$ cat config.mk
export PLATFORM = asap7
export DESIGN_NAME = mem_arb_ctrl
export DESIGN_NICKNAME = d
export VERILOG_FILES = /design/src/rtl/mem_ctrl_pkg.sv /design/src/rtl/sp_ram.sv /design/src/rtl/mem_arb_ctrl.sv
export SDC_FILE = /design/constraint.sdc
export NUM_CORES = 1
export LEC_CHECK = 0
export BUFFER_PORTS_ARGS = -buffer_cell BUFx4_ASAP7_75t_R
export CAP_MARGIN = 20
export CORE_MARGIN = 1.2
export CORE_UTILIZATION = 60
export CORNER = TC
export DETAILED_ROUTE_END_ITERATION = 12
export HOLD_SLACK_MARGIN = 10.0
export PLACE_DENSITY = 0.84
export SKIP_LAST_GASP = 1
export SYNTH_ARGS = -nofsm -noshare
export SYNTH_HDL_FRONTEND = slang
export SYNTH_HIERARCHICAL = 1
export SYNTH_MINIMUM_KEEP_SIZE = 0
export SYNTH_SLANG_ARGS = --single-unit
$ cat constraint.sdc
# times in ps, capacitances in fF
create_clock -name clk -period 610 [get_ports clk]
set_input_delay 30.5 -clock clk [delete_from_list [all_inputs] [get_ports clk]]
set_output_delay 30.5 -clock clk [all_outputs]
set_load 1 [all_outputs]
$ cat src/rtl/mem_ctrl_pkg.sv
// Shared types and default sizing for the arbitrated memory controller.
package mem_ctrl_pkg;

    localparam int unsigned DW_DEF  = 8;
    localparam int unsigned AW_DEF  = 4;
    localparam int unsigned NCH_DEF = 2;

    typedef enum logic {
        INIT = 1'b0,
        RUN  = 1'b1
    } state_t;

endpackage

$ cat src/rtl/sp_ram.sv
// Single-port RAM: synchronous write, registered read with enable.
module sp_ram #(
    parameter int unsigned DW = 8,
    parameter int unsigned AW = 4
) (
    input  logic          clk,
    input  logic          rst,
    input  logic          en,
    input  logic          we,
    input  logic [AW-1:0] addr,
    input  logic [DW-1:0] wdata,
    output logic [DW-1:0] rdata
);

    localparam int unsigned DEPTH = 2 ** AW;

    logic [DW-1:0] mem [DEPTH];

    // Array write; contents are deliberately untouched by reset.
    always_ff @(posedge clk) begin
        if (en && we) begin
            mem[addr] <= wdata;
        end
    end

    // Read register: loads only on a read, otherwise holds its last value.
    always_ff @(posedge clk or negedge rst) begin
        if (!rst) begin
            rdata <= '0;
        end else if (en && !we) begin
            rdata <= mem[addr];
        end
    end

endmodule

$ cat src/rtl/mem_arb_ctrl.sv
// Round-robin arbitrated single-port memory with post-reset zero fill.
module mem_arb_ctrl
    import mem_ctrl_pkg::*;
#(
    parameter int unsigned DW         = DW_DEF,
    parameter int unsigned AW         = AW_DEF,
    parameter int unsigned NCH        = NCH_DEF,
    parameter int unsigned INIT_CLEAR = 1
) (
    input  logic              clk,
    input  logic              rst,
    input  logic [NCH-1:0]    req,
    input  logic [NCH-1:0]    we,
    input  logic [NCH*AW-1:0] addr,
    input  logic [NCH*DW-1:0] wdata,
    output logic [NCH-1:0]    gnt,
    output logic [NCH-1:0]    rvalid,
    output logic [DW-1:0]     rdata,
    output logic              ready
);

    localparam int unsigned PW = (NCH > 1) ? $clog2(NCH) : 1;

    state_t        state;
    logic [AW-1:0] cnt;
    logic [PW-1:0] ptr;
    logic [PW-1:0] gidx;
    logic          gany;

    logic          ram_en;
    logic          ram_we;
    logic [AW-1:0] ram_addr;
    logic [DW-1:0] ram_wdata;

    assign ready = (state == RUN);

    // Round-robin search starting one past the last granted channel.
    always_comb begin
        int unsigned idx;
        idx  = 0;
        gnt  = '0;
        gidx = ptr;
        gany = 1'b0;
        if (state == RUN) begin
            for (int unsigned k = 1; k <= NCH; k++) begin
                idx = (32'(ptr) + k) % NCH;
                if (!gany && req[idx]) begin
                    gany     = 1'b1;
                    gidx     = PW'(idx);
                    gnt[idx] = 1'b1;
                end
            end
        end
    end

    // RAM port owner: the clear counter in INIT, the granted channel in RUN.
    always_comb begin
        ram_en    = 1'b0;
        ram_we    = 1'b0;
        ram_addr  = '0;
        ram_wdata = '0;
        if (state == INIT) begin
            ram_en   = (INIT_CLEAR != 0);
            ram_we   = 1'b1;
            ram_addr = cnt;
        end else begin
            ram_en    = gany;
            ram_we    = we[gidx];
            ram_addr  = addr[gidx*AW +: AW];
            ram_wdata = wdata[gidx*DW +: DW];
        end
    end

    // INIT walks the counter across every address once, then hands over to RUN.
    always_ff @(posedge clk or negedge rst) begin
        if (!rst) begin
            state <= INIT;
            cnt   <= '0;
        end else begin
            case (state)
                INIT: begin
                    cnt <= cnt + 1'b1;
                    if ((INIT_CLEAR == 0) || (cnt == '1)) begin
                        state <= RUN;
                    end
                end
                RUN: state <= RUN;
                default: state <= INIT;
            endcase
        end
    end

    // Pointer follows the granted channel; reset value lets channel 0 win first.
    always_ff @(posedge clk or negedge rst) begin
        if (!rst) begin
            ptr <= PW'(NCH - 1);
        end else if (gany) begin
            ptr <= gidx;
        end
    end

    // Read-return strobe lines up with the RAM's registered output.
    always_ff @(posedge clk or negedge rst) begin
        if (!rst) begin
            rvalid <= '0;
        end else if (gany && !we[gidx]) begin
            rvalid <= gnt;
        end else begin
            rvalid <= '0;
        end
    end

    sp_ram #(
        .DW (DW),
        .AW (AW)
    ) u_ram (
        .clk   (clk),
        .rst   (rst),
        .en    (ram_en),
        .we    (ram_we),
        .addr  (ram_addr),
        .wdata (ram_wdata),
        .rdata (rdata)
    );

endmodule

After elaboration in Yosys (flattened, before gate mapping)
Memory sizes are Yosys's and may differ from the RTL's. A register that Yosys moved wholly into a read port is not among the register bits.
Cells that the tools add are included.
{ "classes": {"bitwise": 2, "reduce_logical": 10, "n_shift": 2, "muxes": 30, "add_sub_neg": 3, "n_lt_le_gt_ge": 5, "n_eq_ne": 1} }
{ "ops": {"columns": ["cell", "n"], "rows": [
  ["two-way mux 1 bit", 20],
  ["indexed part select 16 x 5 -> 8 bit", 1],
  ["two-way mux 2 bit", 5],
  ["two-way mux 8 bit", 1],
  ["indexed part select 8 x 4 -> 4 bit", 1],
  ["logical AND 1 bit", 6],
  ["< comparator 1 x 2 -> 1 bit (second input constant)", 3],
  ["adder 4 x 1 -> 4 bit (second input constant)", 1],
  ["equality test 4 bit (second input constant)", 1],
  ["logical NOT 1 bit", 4],
  ["two-way mux 4 bit", 1],
  ["adder 1 bit (second input constant)", 2],
  ["demux 1 bit (select 1 bit)", 2],
  [">= comparator 1 bit (second input constant)", 2],
  ["bitwise OR 2 bit", 1],
  ["one-hot mux 1 bit (2 select lines)", 1],
  ["inverter 1 bit", 1]
]} }
{ "totals": {"wordCells": 58, "in_bits": 30, "n_memories": 1, "register_bits": 8, "ramBits": 128} }
{ "memory_table": {"columns": ["memory", "words", "word_bits", "read_ports", "rd_ports_with_merged_regs", "wr", "line", "text"], "rows": [
  ["u_ram.mem", 16, 8, 1, 1, 1, "sp_ram.sv:17", "logic [DW-1:0] mem [DEPTH];"]
]} }

Depth between registers and ports, before layout
Gate-level depths: netlist of run 1.
{ "logic_depth": {"depth_word": 15, "ltp_mapped": 13} }

Cells and area by module
The synthesis of run 1 kept the hierarchy.
{ "modules_own_cells": {"columns": ["module", "cells_each", "seq_area_each_um2", "instances", "area_each_um2"], "rows": [
  ["sp_ram", 715, 40.357, 1, 92.116],
  ["mem_arb_ctrl", 85, 3.033, 1, 10.775]
]} }

Least setup slack after synthesis of run 1
OpenSTA, ideal clock, no wires.
{ "synth_path": {"path_kind": "register to register", "from": "register ptr", "to": "memory u_ram.mem[5][5]", "setup_time_ps": 18.0, "setup_slack_ps": 220.7, "required_ps": 592.0, "period_less_slack_ps": 389.3, "path_buffers": 3, "path_stages_with_launch": 12, "arrival_ps": 371.4, "path_cell_list": "DFFASRHQNx1 -> BUFx6f -> AO21x2 -> BUFx6f -> AND4x1 -> AO221x2 -> INVx1 -> AND4x2 -> NAND2x2 -> BUFx3 -> NAND2x1 -> OA21x2"} }
{ "synth_lines": {"columns": ["element", "line", "text"], "rows": [
  ["start, declared", "mem_arb_ctrl.sv:26", "logic [PW-1:0] ptr;"],
  ["start signal, assigned", "mem_arb_ctrl.sv:96", "ptr <= PW'(NCH - 1);"],
  ["start signal, assigned", "mem_arb_ctrl.sv:98", "ptr <= gidx;"],
  ["adder 1 bit", "mem_arb_ctrl.sv:46", "idx = (32'(ptr) + k) % NCH;"],
  ["two-way mux 1 bit (not written as such) (2 in a row)", "mem_arb_ctrl.sv:47", "if (!gany && req[idx]) begin"],
  ["two-way mux 1 bit", "mem_arb_ctrl.sv:47", null],
  ["two-way mux 1 bit", "mem_arb_ctrl.sv:44", "if (state == RUN) begin"],
  ["logical NOT 1 bit", "mem_arb_ctrl.sv:47", null],
  ["logical AND 1 bit", "mem_arb_ctrl.sv:47", null],
  ["two-way mux 1 bit", "mem_arb_ctrl.sv:47", null],
  ["two-way mux 1 bit (*)", "mem_arb_ctrl.sv:44", null],
  ["indexed part select 8 x 4 -> 4 bit (*)", "mem_arb_ctrl.sv:69", "ram_addr = addr[gidx*AW +: AW];"],
  ["two-way mux 4 bit (*)", "mem_arb_ctrl.sv:62", "if (state == INIT) begin"],
  ["via ram_addr[1]", "mem_arb_ctrl.sv:32", "logic [AW-1:0] ram_addr;"],
  ["end, declared", "sp_ram.sv:17", null]
]} }
Mark *: on every way through the listed nets, which the timed path passes. The rest lies on a longest branch. The select of a mux whose other input is x is not followed.

Worst setup path in the final report of run 1
{ "layout_path": {"from": "register state, in the netlist ready", "to": "memory u_ram.mem[1][5]"} }
{ "layout_lines": {"columns": ["element", "line", "text"], "rows": [
  ["start, declared", "mem_arb_ctrl.sv:24", "state_t state;"],
  ["start signal, assigned", "mem_arb_ctrl.sv:77", "state <= INIT;"],
  ["start signal, assigned", "mem_arb_ctrl.sv:84", "state <= RUN;"],
  ["start signal, assigned", "mem_arb_ctrl.sv:87", "RUN: state <= RUN;"],
  ["two-way mux 1 bit", "mem_arb_ctrl.sv:44", null],
  ["indexed part select 8 x 4 -> 4 bit", "mem_arb_ctrl.sv:69", null],
  ["two-way mux 4 bit (*)", "mem_arb_ctrl.sv:62", null],
  ["via ram_addr[0]", "mem_arb_ctrl.sv:32", null]
]} }
Marks and branches as above.

==> results of run 1 <==
==> cell type report <==
cell class,count,area (um^2),share of cell area (%)
tie,16,0.6998,0.6222
inverter,62,2.799,2.489
sequential,144,43.39,38.57
clock inverter,3,0.2624,0.2333
multi-input combinational,529,51.03,45.37
timing repair buffer,58,5.555,4.938
tap,94,2.741,2.437
clock buffer,28,6.007,5.340
==> stage by stage <==
step	total power [mW]	utilization, %	instance area (um^2)	cells	hold slack [ps]
3_5_place_dp	1.039	63.74	105.3	890	39.00
3_3_place_gp	1.032	63.74	105.3	890	38.61
6_report	1.356	68.11	112.5	934	16.96
2_1_floorplan	0.9888	-	103.5	814	3.832
5_1_grt	1.392	68.11	112.5	934	11.36
4_1_cts	1.353	68.11	112.5	934	15.51
==> metal layers <==
layer | up-vias | global-route usage [%] | wire [um]
M6 | 0 | 0 | 0
M2 | 3836 | 23.90 | 776
M3 | 492 | 19.75 | 951
M4 | 28 | 3.282 | 222
M5 | 0 | 2.305 | 27
M7 | - | 0 | 0
M1 | 2720 | - | -
==> registers in the layout (all words and copies together), names as in the netlist <==
register     flops
ptr              1
u_ram/mem      128
rvalid           2
ready            1
cnt              4
u_ram/rdata      8
==> logic make-up (layout without fill, tap and decap cells) <==
group	after synthesis	after routing	share of synthesized area, %
compound gates	258	258	25.61
buf+inv	125	151	8.162
simple gates	268	268	23.51
flops	144	144	42.17
other cells	2	16	0.08502
xor+xnor	3	3	0.4676
==> where the power goes <==
part           switching, mW  internal, mW
clock network          0.109         0.207
logic                  0.181         0.250
registers             0.0960         0.513
==> worst max-delay path: cells and delay by family, from the launching register on <==
| kind | cells | cell delay (ps) |
|---|---|---|
| AO/OA/AOI/OAI | 3 | 116 |
| flip-flops | 1 | 96 |
| AND/OR/NAND/NOR | 4 | 179 |
| buffers and inverters | 2 | 120 |
==> what timing repair did <==
action	4_1_cts	5_1_grt
hold buffers	13	0
gates resized for setup	0	0
hold endpoints to repair	19	0
setup buffers	0	0
==> worst paths after layout <==
kind,from,end,slack [ps],cells past startpoint
worst max-delay path,ready,u_ram/mem[1][5],42,9
worst min-delay path,req[0],rvalid[1],17,4
worst max register to register,ready,u_ram/mem[1][5],42,9
worst min register to register,u_ram/mem[6][7],u_ram/mem[6][7],66,2
max in group asynchronous,rst,ptr,533,5
min in group asynchronous,rst,rvalid[1],19,5
==> Yosys cell counts, types with 9 or more instances <==
cell type	instances
NAND2x1	142
DFFHQNx1	128
OA21x2	103
AO21x1	90
INVx1	60
NOR2x1	51
BUFx2	40
OA211x2	39
AND3x1	25
AND2x2	18
DFFASRHQNx1	16
BUFx3	15
AOI21x1	9
OR4x1	9
==> results by group, run 1 <==
CTS
  • Latest clock arrival within the worst-skew pair: 86 ps
  • H-tree lvl count: 4
  • CTS tree: built
  • CTS Buf Count: 17
  • Clk sinks: 144
  • Clock transition at the registers of the reported paths: 15 ps
  • CTS max path bufs: 2
  • Clock Tree Root: BUFx4

Worst setup path
  • Setup crit start kind: flip-flop
  • Slowest stage delay, CP: 96 ps
  • Critical Setup Path Class: reg -> reg
  • Crit path max-delay cell type: DFFASRHQNx1
  • CP cell instances: INVx3, AO21x2, AND4x1, AO221x2, BUFx6f, AND4x2, NAND2x2, NAND2x1, OA21x2
  • CP Max Fanout: 104
  • Req. time, crit path: 680 ps
  • Crit. End Element: flip-flop
  • Crit path DAT: 637 ps

Placement
  • Hpwl dp: 1311 um
  • Place WS: 69.52 ps
  • Buffers on Ports: 42
  • Routability cong.: 0.5702

Timing
  • Crit share post-route: 93.05%
  • Min cycle time layout: 567.6 ps
  • Final Worst Setup Slack: 42.42 ps
  • F_max: 1.762 GHz
  • Worst slew margin: 36.35%
  • Worst slew pin tran: 203.7 ps
  • Final TNS setup: 0 ps
  • Number of hold violations in the final report: 0
  • Final Max Slew Viols: 0
  • RSZ-0062 raised after global routing: false
  • Clock skew: 5.995 ps
  • Final Setup Violations: 0

Floorplan
  • Height of the die: 15.50 um
  • Initial Util: 62.30%
  • Chip width: 15.50 um
  • Core ar.: 165.1 um^2
  • Site Rows: 47
  • Die area: 240.1 um^2
  • Io pins: 43

Detailed routing
  • First-pass DRT Iterations: 4
  • DRC violations left: 0
  • Vias: 7076
  • Via density: 7.576
  • Routed Antenna Nets: 0
  • Final wirelength: 1978 um
  • Avg WL per Cell: 2.118 um
  • Initial drt markers: 162

Synth
  • #FFs+latches synth: 144
  • Mapped Area: 102.9 um^2
  • Synth warnings: 33
  • Mean Syn Cell Area: 0.1286 um^2
  • Top cells by area, synth: DFFHQNx1 36%, NAND2x1 12%, OA21x2 10%
  • Top_reg_cell synth: DFFHQNx1
  • Yosys cell types: 34
  • Synth top area share: 36.28%
  • Sequential element share of the synthesized area: 42.17%
  • Area leader, netlist: DFFHQNx1
  • Synth Instances: 800
  • Post-synth ARST share: 11.11%

Layout
  • Most frequent cells in the layout: 142 x NAND2x1, 128 x DFFHQNx1, 103 x OA21x2
  • Final nets: 858
  • Fill count: 760
  • Share of layout cells above drive strength 1: 32.86%
  • Commonest non-fill, non-tap cell in the layout: NAND2x1
  • Antenna cell count: 0
  • Synth-to-Final Area Change: 9.324%

Global route
  • First-pass GRT wire length: 3154 um
  • All-layer global routing usage: 10.11%
  • Total congestion overflow: 0
  • Largest net degree at the start of global routing: 105
  • Vias in the first global route: 6317

Power
  • Worst vdd ir: 3.135 mV
  • Pwr dens: 12060 nW/um^2
  • Leak Pwr: 92.97 nW

Run
  • Max Cap Viol: 0

Min path
  • Class of the worst hold path: in -> reg

Run status
  • Outcome: finished clean
Power figures use the tool's default switching activity.
==> run 2, diff against run 1 <==
CELL_PAD_IN_SITES_DETAIL_PLACEMENT = 1   (was not set)
CELL_PAD_IN_SITES_GLOBAL_PLACEMENT = 2   (was not set)
CORE_UTILIZATION = 44   (was 60)
PLACE_DENSITY = 0.91   (was 0.84)
==> run 2 against run 1 <==
Combinational power is essentially flat; register-to-register slack improved by 50 ps; non-clock buffer count increased by 1; die area increased by 30%; setup slack improved by 50 ps; worst hold slack better by 1.5 ps; clock skew grew 0.20 ps; maximum frequency is 9.6% higher; sequential power hardly changed; critical endpoint is now u_ram/mem[1][2]; highest routed layer unchanged.
==> results by group, run 2 (synthesis gave the netlist of run 1 again) <==
Run status
  • Outcome: finished clean

Layout
  • Fill count: 1449 (+91%)
  • FF/Latch Area: 43.39 um^2 (unchanged)
  • Antenna cell count: 0 (unchanged)
  • Final nets: 859 (+0.12%)
  • Most frequent cells in the layout: 142 x NAND2x1, 128 x DFFHQNx1, 103 x OA21x2
  • Commonest non-fill, non-tap cell in the layout: NAND2x1
  • Post-layout util: 48.52% (-20 points)
  • Max reg flops: 128 (unchanged)
  • Share of layout cells above drive strength 1: 32.94% (+0.080 points)
  • Top register by number of flip-flops: u_ram/mem
  • Area of the multi-input gates: 51.03 um^2 (unchanged)
  • Synth-to-Final Area Change: 8.588%
  • Top flop regs: u_ram/mem: 128 flops, u_ram/rdata: 8 flops, cnt: 4 flops
  • Final Instance Area: 111.7 um^2 (-0.67%)

Detailed routing
  • Routed Antenna Nets: 0 (unchanged)
  • Avg WL per Cell: 2.329 um (+10%)
  • M3 WL: 1131 um (+19%)
  • First-pass DRT Iterations: 4 (unchanged)
  • DRC violations left: 0 (unchanged)
  • Final wirelength: 2220 um (+12%)
  • Length of routed wiring on M2: 920 um (+19%)
  • Initial drt markers: 201 (+24%)
  • Via density: 7.201 (-4.9%)
  • WL M4: 145 um (-35%)
  • Vias: 6863 (-3.0%)

Power
  • Leak Pwr: 90.68 nW (-2.5%)
  • Worst vdd ir: 2.483 mV (-21%)
  • Tot Pwr: 1.297 mW (-4.3%)
  • Pwr dens: 11610 nW/um^2 (-3.7%)
  • P_sw: 0.3876 mW (+0.49%)
  • Clk pwr share: 19.9% (-3.4 points)
  • Switching part of the total: 29.88% (+1.4 points)
  • Flop pwr share: 46.7% (+1.8 points)
  • Combinational power share: 33.4% (+1.6 points)
  • Int Pwr: 0.9096 mW (-6.2%)

Timing
  • Final Worst Setup Slack: 92.04 ps (+49.62 ps)
  • Clock skew: 6.198 ps (+0.2032 ps)
  • Worst slew margin: 50.55% (+14 points)
  • Number of hold violations in the final report: 0 (unchanged)
  • Worst slew pin tran: 158.2 ps (-45.44 ps)
  • Final TNS setup: 0 ps (unchanged)
  • Min cycle time layout: 518.0 ps (-49.62 ps)
  • RSZ-0062 raised after global routing: false
  • Final Setup Violations: 0 (unchanged)
  • Crit share post-route: 84.91% (-8.1 points)
  • F_max: 1.931 GHz (+9.6%)
  • Final Max Slew Viols: 0 (unchanged)

Worst setup path
  • CP Max Fanout: 32 (-69%)
  • Critical Setup Path Class: reg -> reg
  • Crit. End Element: flip-flop
  • Setup crit start kind: flip-flop
  • Reg2Reg Setup Slack: 92 ps (+50 ps)
  • Req. time, crit path: 678 ps (about the same)
  • Crit path DAT: 586 ps (-51 ps)

Global route
  • Largest net degree at the start of global routing: 73 (-30%)
  • First-pass GRT wire length: 3479 um (+10%)
  • Total congestion overflow: 0 (unchanged)
  • Vias in the first global route: 6620 (+4.8%)
  • All-layer global routing usage: 8.577% (-1.5 points)

CTS
  • CTS tree: built
  • CTS Buf Count: 17 (unchanged)
  • Latest clock arrival within the worst-skew pair: 84 ps (about the same)
  • Clock Tree Root: BUFx4
  • # Post-CTS Setup Buffers: 0 (unchanged)
  • H-tree lvl count: 4 (unchanged)
  • Clk sinks: 144 (unchanged)
  • Clock transition at the registers of the reported paths: 16 ps (about the same)
  • Post-CTS resize count: 0 (unchanged)
  • CTS max path bufs: 2 (unchanged)
  • # hold bufs at CTS: 13 (unchanged)

Floorplan
  • Die area: 313.0 um^2 (+30%)
  • Chip width: 17.69 um (+14%)
  • Site Rows: 56 (+19%)
  • Initial Util: 44.69% (-18 points)
  • Core ar.: 230.2 um^2 (+39%)
  • Height of the die: 17.69 um (+14%)
  • Io pins: 43 (unchanged)

Placement
  • Hpwl dp: 1514 um (+16%)
  • Placement Cell Area: 105.9 um^2 (+0.58%)
  • Routability cong.: 0.5486 (-3.8%)
  • Buffers on Ports: 42 (unchanged)
  • Place WS: 101.0 ps (+31.50 ps)

Min path
  • Class of the worst hold path: in -> reg

Run
  • Max Cap Viol: 0 (unchanged)
==> run 2: cell count changes in the layout (fill, tap and decap cells not counted), sizes merged <==
cell / change
BUF: -4
INV: +5
==> run 2: layer usage <==
metal  GRT usage (%)  share of wire (%)
M2             19.57                 41
M3             17.88                 51
M4             2.441                6.5
M5             1.613                1.0
M6                 0                  0
M7                 0                  0
==> run 2: power groups by stage <==
| stage | Clock (mW) | Combinational [mW] | Sequential, mW |
|---|---|---|---|
| 3_5_place_dp | 0 | 0.430 | 0.615 |
| 5_1_grt | 0.268 | 0.456 | 0.615 |
| 4_1_cts | 0.260 | 0.434 | 0.607 |
| 2_1_floorplan | 0 | 0.384 | 0.605 |
| 3_3_place_gp | 0 | 0.424 | 0.614 |
| 6_report | 0.258 | 0.433 | 0.606 |
==> run 2: critical path: stages (launching register included) <==
cell	delay, ps
DFFASRHQNx1	97
INVx3	49
AO21x2	56
NAND2x2	27
AO221x2	48
BUFx3	55
AND4x2	70
NAND2x2	35
NAND2x1	23
OA21x2	24
==> run 2: per-stage QoR <==
step / instances / hold slack [ps]
floorplan: 814 / 3.832
global placement: 909 / 38.55
detailed placement: 909 / 39.34
CTS: 953 / 11.80
global route: 953 / 14.34
finish: 953 / 18.43
==> run 2: final cells by class <==
cell class / count / share of cell area (%)
tie cells: 16 / 0.6264
flip-flops and latches: 144 / 38.84
multi-input cells: 529 / 45.67
clock buffers: 23 / 3.811
well taps: 112 / 2.923
repair buffers: 59 / 5.050
clock inverters: 8 / 0.5742
inverters: 62 / 2.506
==> run 2: worst paths after layout <==
kind | end | startpoint | cells after the start
min reg2reg | u_ram/mem[6][6] | u_ram/mem[6][6] | 2
max in group asynchronous | ptr | rst | 5
max reg2reg | u_ram/mem[1][2] | ready | 9
max | u_ram/mem[1][2] | ready | 9
min | rvalid[1] | req[0] | 4
min in group asynchronous | rvalid[0] | rst | 5
==> run 3, diff against run 2 <==
ABC_AREA = 1   (was not set)
CORE_UTILIZATION = 37   (was 44)
PLACE_DENSITY = 0.81   (was 0.91)
clock period = 465 ps   (was 610 ps; I/O delays follow)
==> run 3 against run 2 <==
Sequential power up 32%; clock skew is 3.2 ps higher; combinational power rose by 46%; maximum frequency rose by 14%; clock power grew 67%; non-clock buffer count up 25; setup slack got worse by 81 ps; first-iteration DRC count shrank 64%; area after synthesis grew 6.6%; utilization fell by 6.0 points; largest cell class unchanged.
==> results by group, run 3 <==
Run status
  • Outcome: finished clean

Global route
  • All-layer global routing usage: 7.676% (-0.90 points)
  • Total congestion overflow: 0 (unchanged)
  • First-pass GRT wire length: 3684 um (+5.9%)
  • Vias in the first global route: 6556 (-0.97%)
  • Largest net degree at the start of global routing: 49 (-33%)

Synth
  • Compound-Gate Fraction of Synth Area: 25.91% (+0.31 points)
  • Largest family of logic cells by synthesized area: simple AND/OR/NAND/NOR gates
  • Post-synthesis simple-gate area fraction: 26.39% (+2.9 points)
  • #FFs+latches synth: 144 (unchanged)
  • Post-synth ARST share: 11.11% (unchanged)
  • Most frequent cell after synthesis: NOR2x1
  • Synth top area share: 34.02% (-2.3 points)
  • Commonest cells in the netlist: 184 x NOR2x1, 128 x DFFHQNx1, 72 x NAND2x1
  • Synth Instances: 836 (+4.5%)
  • Mapped Area: 109.7 um^2 (+6.6%)
  • Sequential element share of the synthesized area: 39.55% (-2.6 points)
  • Area leader, netlist: DFFHQNx1
  • Top_reg_cell synth: DFFHQNx1
  • Xor and xnor area share after synthesis: 0.4385% (-0.029 points)
  • Synth warnings: 33 (unchanged)
  • Area share of fa/ha/maj cells after synthesis: 0% (unchanged)
  • Mean Syn Cell Area: 0.1312 um^2 (+2.0%)
  • Top cells by area, synth: DFFHQNx1 34%, NOR2x1 15%, OAI21x1 6.4%
  • Yosys cell types: 33 (-2.9%)

Power
  • Combinational power share: 34.0% (+0.6 points)
  • Worst vdd ir: 3.348 mV (+35%)
  • Flop pwr share: 42.8% (-3.9 points)
  • P_sw: 0.6065 mW (+56%)
  • Switching part of the total: 32.54% (+2.7 points)
  • Int Pwr: 1.257 mW (+38%)
  • Leak Pwr: 98.68 nW (+8.8%)
  • Pwr dens: 15010 nW/um^2 (+29%)
  • Tot Pwr: 1.864 mW (+44%)
  • Clk pwr share: 23.2% (+3.3 points)

Detailed routing
  • Initial drt markers: 73 (-64%)
  • DRC violations left: 0 (unchanged)
  • Vias: 7043 (+2.6%)
  • First-pass DRT Iterations: 4 (unchanged)
  • Avg WL per Cell: 2.264 um (-2.8%)
  • Routed Antenna Nets: 0 (unchanged)
  • Final wirelength: 2370 um (+6.8%)
  • Via density: 6.727 (-6.6%)

Worst setup path
  • CP cell instances: NAND2x1, NOR2x1, NOR2x2, BUFx3, AOI21x1, AOI21x1, NAND2x1, INVx2, NAND2x2, NAND2x1, OA21x2
  • Setup crit start kind: flip-flop
  • Most frequent CP cell: NAND2x1
  • Crit path max-delay cell type: DFFASRHQNx1
  • Critical Setup Path Class: reg -> reg
  • Buffers & Inverters on Critical Path: 2 (unchanged)
  • Crit. End Element: flip-flop
  • Slowest stage delay, CP: 78 ps (-19 ps)
  • CP Max Fanout: 16 (-50%)
  • Crit path DAT: 524 ps (-62 ps)
  • Delay-heaviest family, CP: simple AND/OR/NAND/NOR gates
  • Req. time, crit path: 535 ps (-143 ps)

Floorplan
  • Die area: 384.9 um^2 (+23%)
  • Core ar.: 292.1 um^2 (+27%)
  • Io pins: 43 (unchanged)
  • Site Rows: 63 (+13%)
  • Height of the die: 19.62 um (+11%)
  • Initial Util: 37.56% (-7.1 points)
  • Chip width: 19.62 um (+11%)

Placement
  • Hpwl dp: 1588 um (+4.9%)
  • Buffers on Ports: 42 (unchanged)
  • Placement Cell Area: 115.2 um^2 (+8.8%)
  • Routability cong.: 0.5607 (+2.2%)

Timing
  • Worst slew margin: 54.40% (+3.9 points)
  • Clock skew: 9.416 ps (+3.218 ps)
  • Number of hold violations in the final report: 0 (unchanged)
  • Final Setup Violations: 0 (unchanged)
  • Final Max Slew Viols: 0 (unchanged)
  • Worst slew pin tran: 145.9 ps (-12.32 ps)
  • Crit share post-route: 97.64% (+13 points)
  • RSZ-0062 raised after global routing: true
  • Min cycle time layout: 454.0 ps (-63.92 ps)
  • F_max: 2.202 GHz (+14%)
  • Final hold slack: 14.11 ps (-4.324 ps)

Layout
  • Final nets: 938 (+9.2%)
  • Fill count: 1775 (+22%)
  • Synth-to-Final Area Change: 13.18%
  • Antenna cell count: 0 (unchanged)
  • Max reg flops: 128 (unchanged)
  • Final Instance Area: 124.2 um^2 (+11%)
  • Commonest non-fill, non-tap cell in the layout: NOR2x1
  • Most frequent cells in the layout: 183 x NOR2x1, 128 x DFFHQNx1, 72 x NAND2x1
  • Post-layout util: 42.51% (-6.0 points)
  • Top flop regs: u_ram/mem: 128 flops, u_ram/rdata: 8 flops, cnt: 4 flops
  • Share of layout cells above drive strength 1: 24.76% (-8.2 points)
  • Top register by number of flip-flops: u_ram/mem

CTS
  • CTS tree: built
  • Clock transition at the registers of the reported paths: 17 ps (about the same)
  • Clk sinks: 144 (unchanged)
  • CTS max path bufs: 2 (unchanged)
  • Latest clock arrival within the worst-skew pair: 88 ps (+4 ps)
  • CTS Buf Count: 17 (unchanged)
  • Clock Tree Root: BUFx4
  • H-tree lvl count: 4 (unchanged)

Run
  • Max Cap Viol: 0 (unchanged)

Min path
  • Class of the worst hold path: in -> async
-- run 3: cell types whose count changed in the layout (fill, tap and decap cells not counted), moves of 16 or more --
cell and change:
NOR2x1 +132, NAND2x1 -70, OAI21x1 +60, AOI21x1 +49
OA21x2 -46, OA211x2 -39, AO21x1 -26, AND3x1 -25
AOI22x1 +16
-- run 3: kinds of logic (layout without fill, tap and decap cells) --
group | count (synthesis) | after routing
flops | 144 | 144
other cells | 2 | 16
compound gates | 264 | 264
simple gates | 301 | 301
xor+xnor | 3 | 3
buf+inv | 122 | 193
-- run 3: final timing paths --
path | start | end | slack, ps | cells after the start
worst max-delay path | ptr | u_ram/mem[13][6] | 11 | 11
worst min-delay path | rst | rvalid[1] | 14 | 5
worst max register to register | ptr | u_ram/mem[13][6] | 11 | 11
worst min register to register | u_ram/mem[10][5] | u_ram/mem[10][5] | 68 | 2
max in group asynchronous | rst | ptr | 396 | 5
min in group clk | we[0] | rvalid[1] | 15 | 6
-- run 3: layout make-up --
type	instances	area [um^2]	area share, %
Tie cell	16	0.6998	0.5636
Inverter	76	3.601	2.900
Timing Repair Buffer	84	7.888	6.352
Clock inverter	8	1.268	1.021
Timing Repair inverter	1	0.08748	0.07045
Tap cell	126	3.674	2.959
Multi-Input combinational cell	568	57.93	46.65
Sequential cell	144	43.39	34.94
Clock buffer	24	5.642	4.544
-- run 3: worst register-to-register path, stage delays in order (launching register included) --
cell and delay [ps]:
DFFASRHQNx1 78, NAND2x1 30, NOR2x1 26, NOR2x2 32, BUFx3 47, AOI21x1 17, AOI21x1 37, NAND2x1 37
INVx2 47, NAND2x2 42, NAND2x1 23, OA21x2 25
-- run 3: timing repair --
item / in CTS / in global routing
endpoints found under the hold margin: 26 / 4
cloned: 1 / 0
setup buffers: 2 / 0
gates resized for setup: 1 / 1
pin swaps: 1 / 0
setup endpoints to repair: 35 / 8
hold buffers: 19 / 2
-- run 3: power groups by stage --
stage	combinational, mW	sequential (mW)	clock, mW
after floorplan	0.552	0.801	0
after detailed placement	0.623	0.811	0
final	0.633	0.798	0.432
after global routing	0.670	0.809	0.448
after global placement	0.619	0.811	0
after CTS	0.634	0.800	0.437
-- run 3: per-stage QoR --
| stage | setup TNS (ps) | instances | setup WS (ps) |
|---|---|---|---|
| floorplan | 0 | 850 | 49.89 |
| global placement | -25.68 | 990 | -2.117 |
| detailed placement | -390.3 | 990 | -14.35 |
| CTS | 0 | 1044 | 10.75 |
| global route | -9.325 | 1047 | -4.161 |
| finish | 0 | 1047 | 10.96 |
-- run 3: per-layer routing --
layer / up-vias / GRT usage [%] / routed length (um)
M1: 2817 / - / -
M2: 3996 / 19.09 / 1091
M3: 209 / 15.13 / 1130
M4: 21 / 1.613 / 115
M5: 0 / 1.419 / 33
M6: 0 / 0 / 0
M7: - / 0 / 0
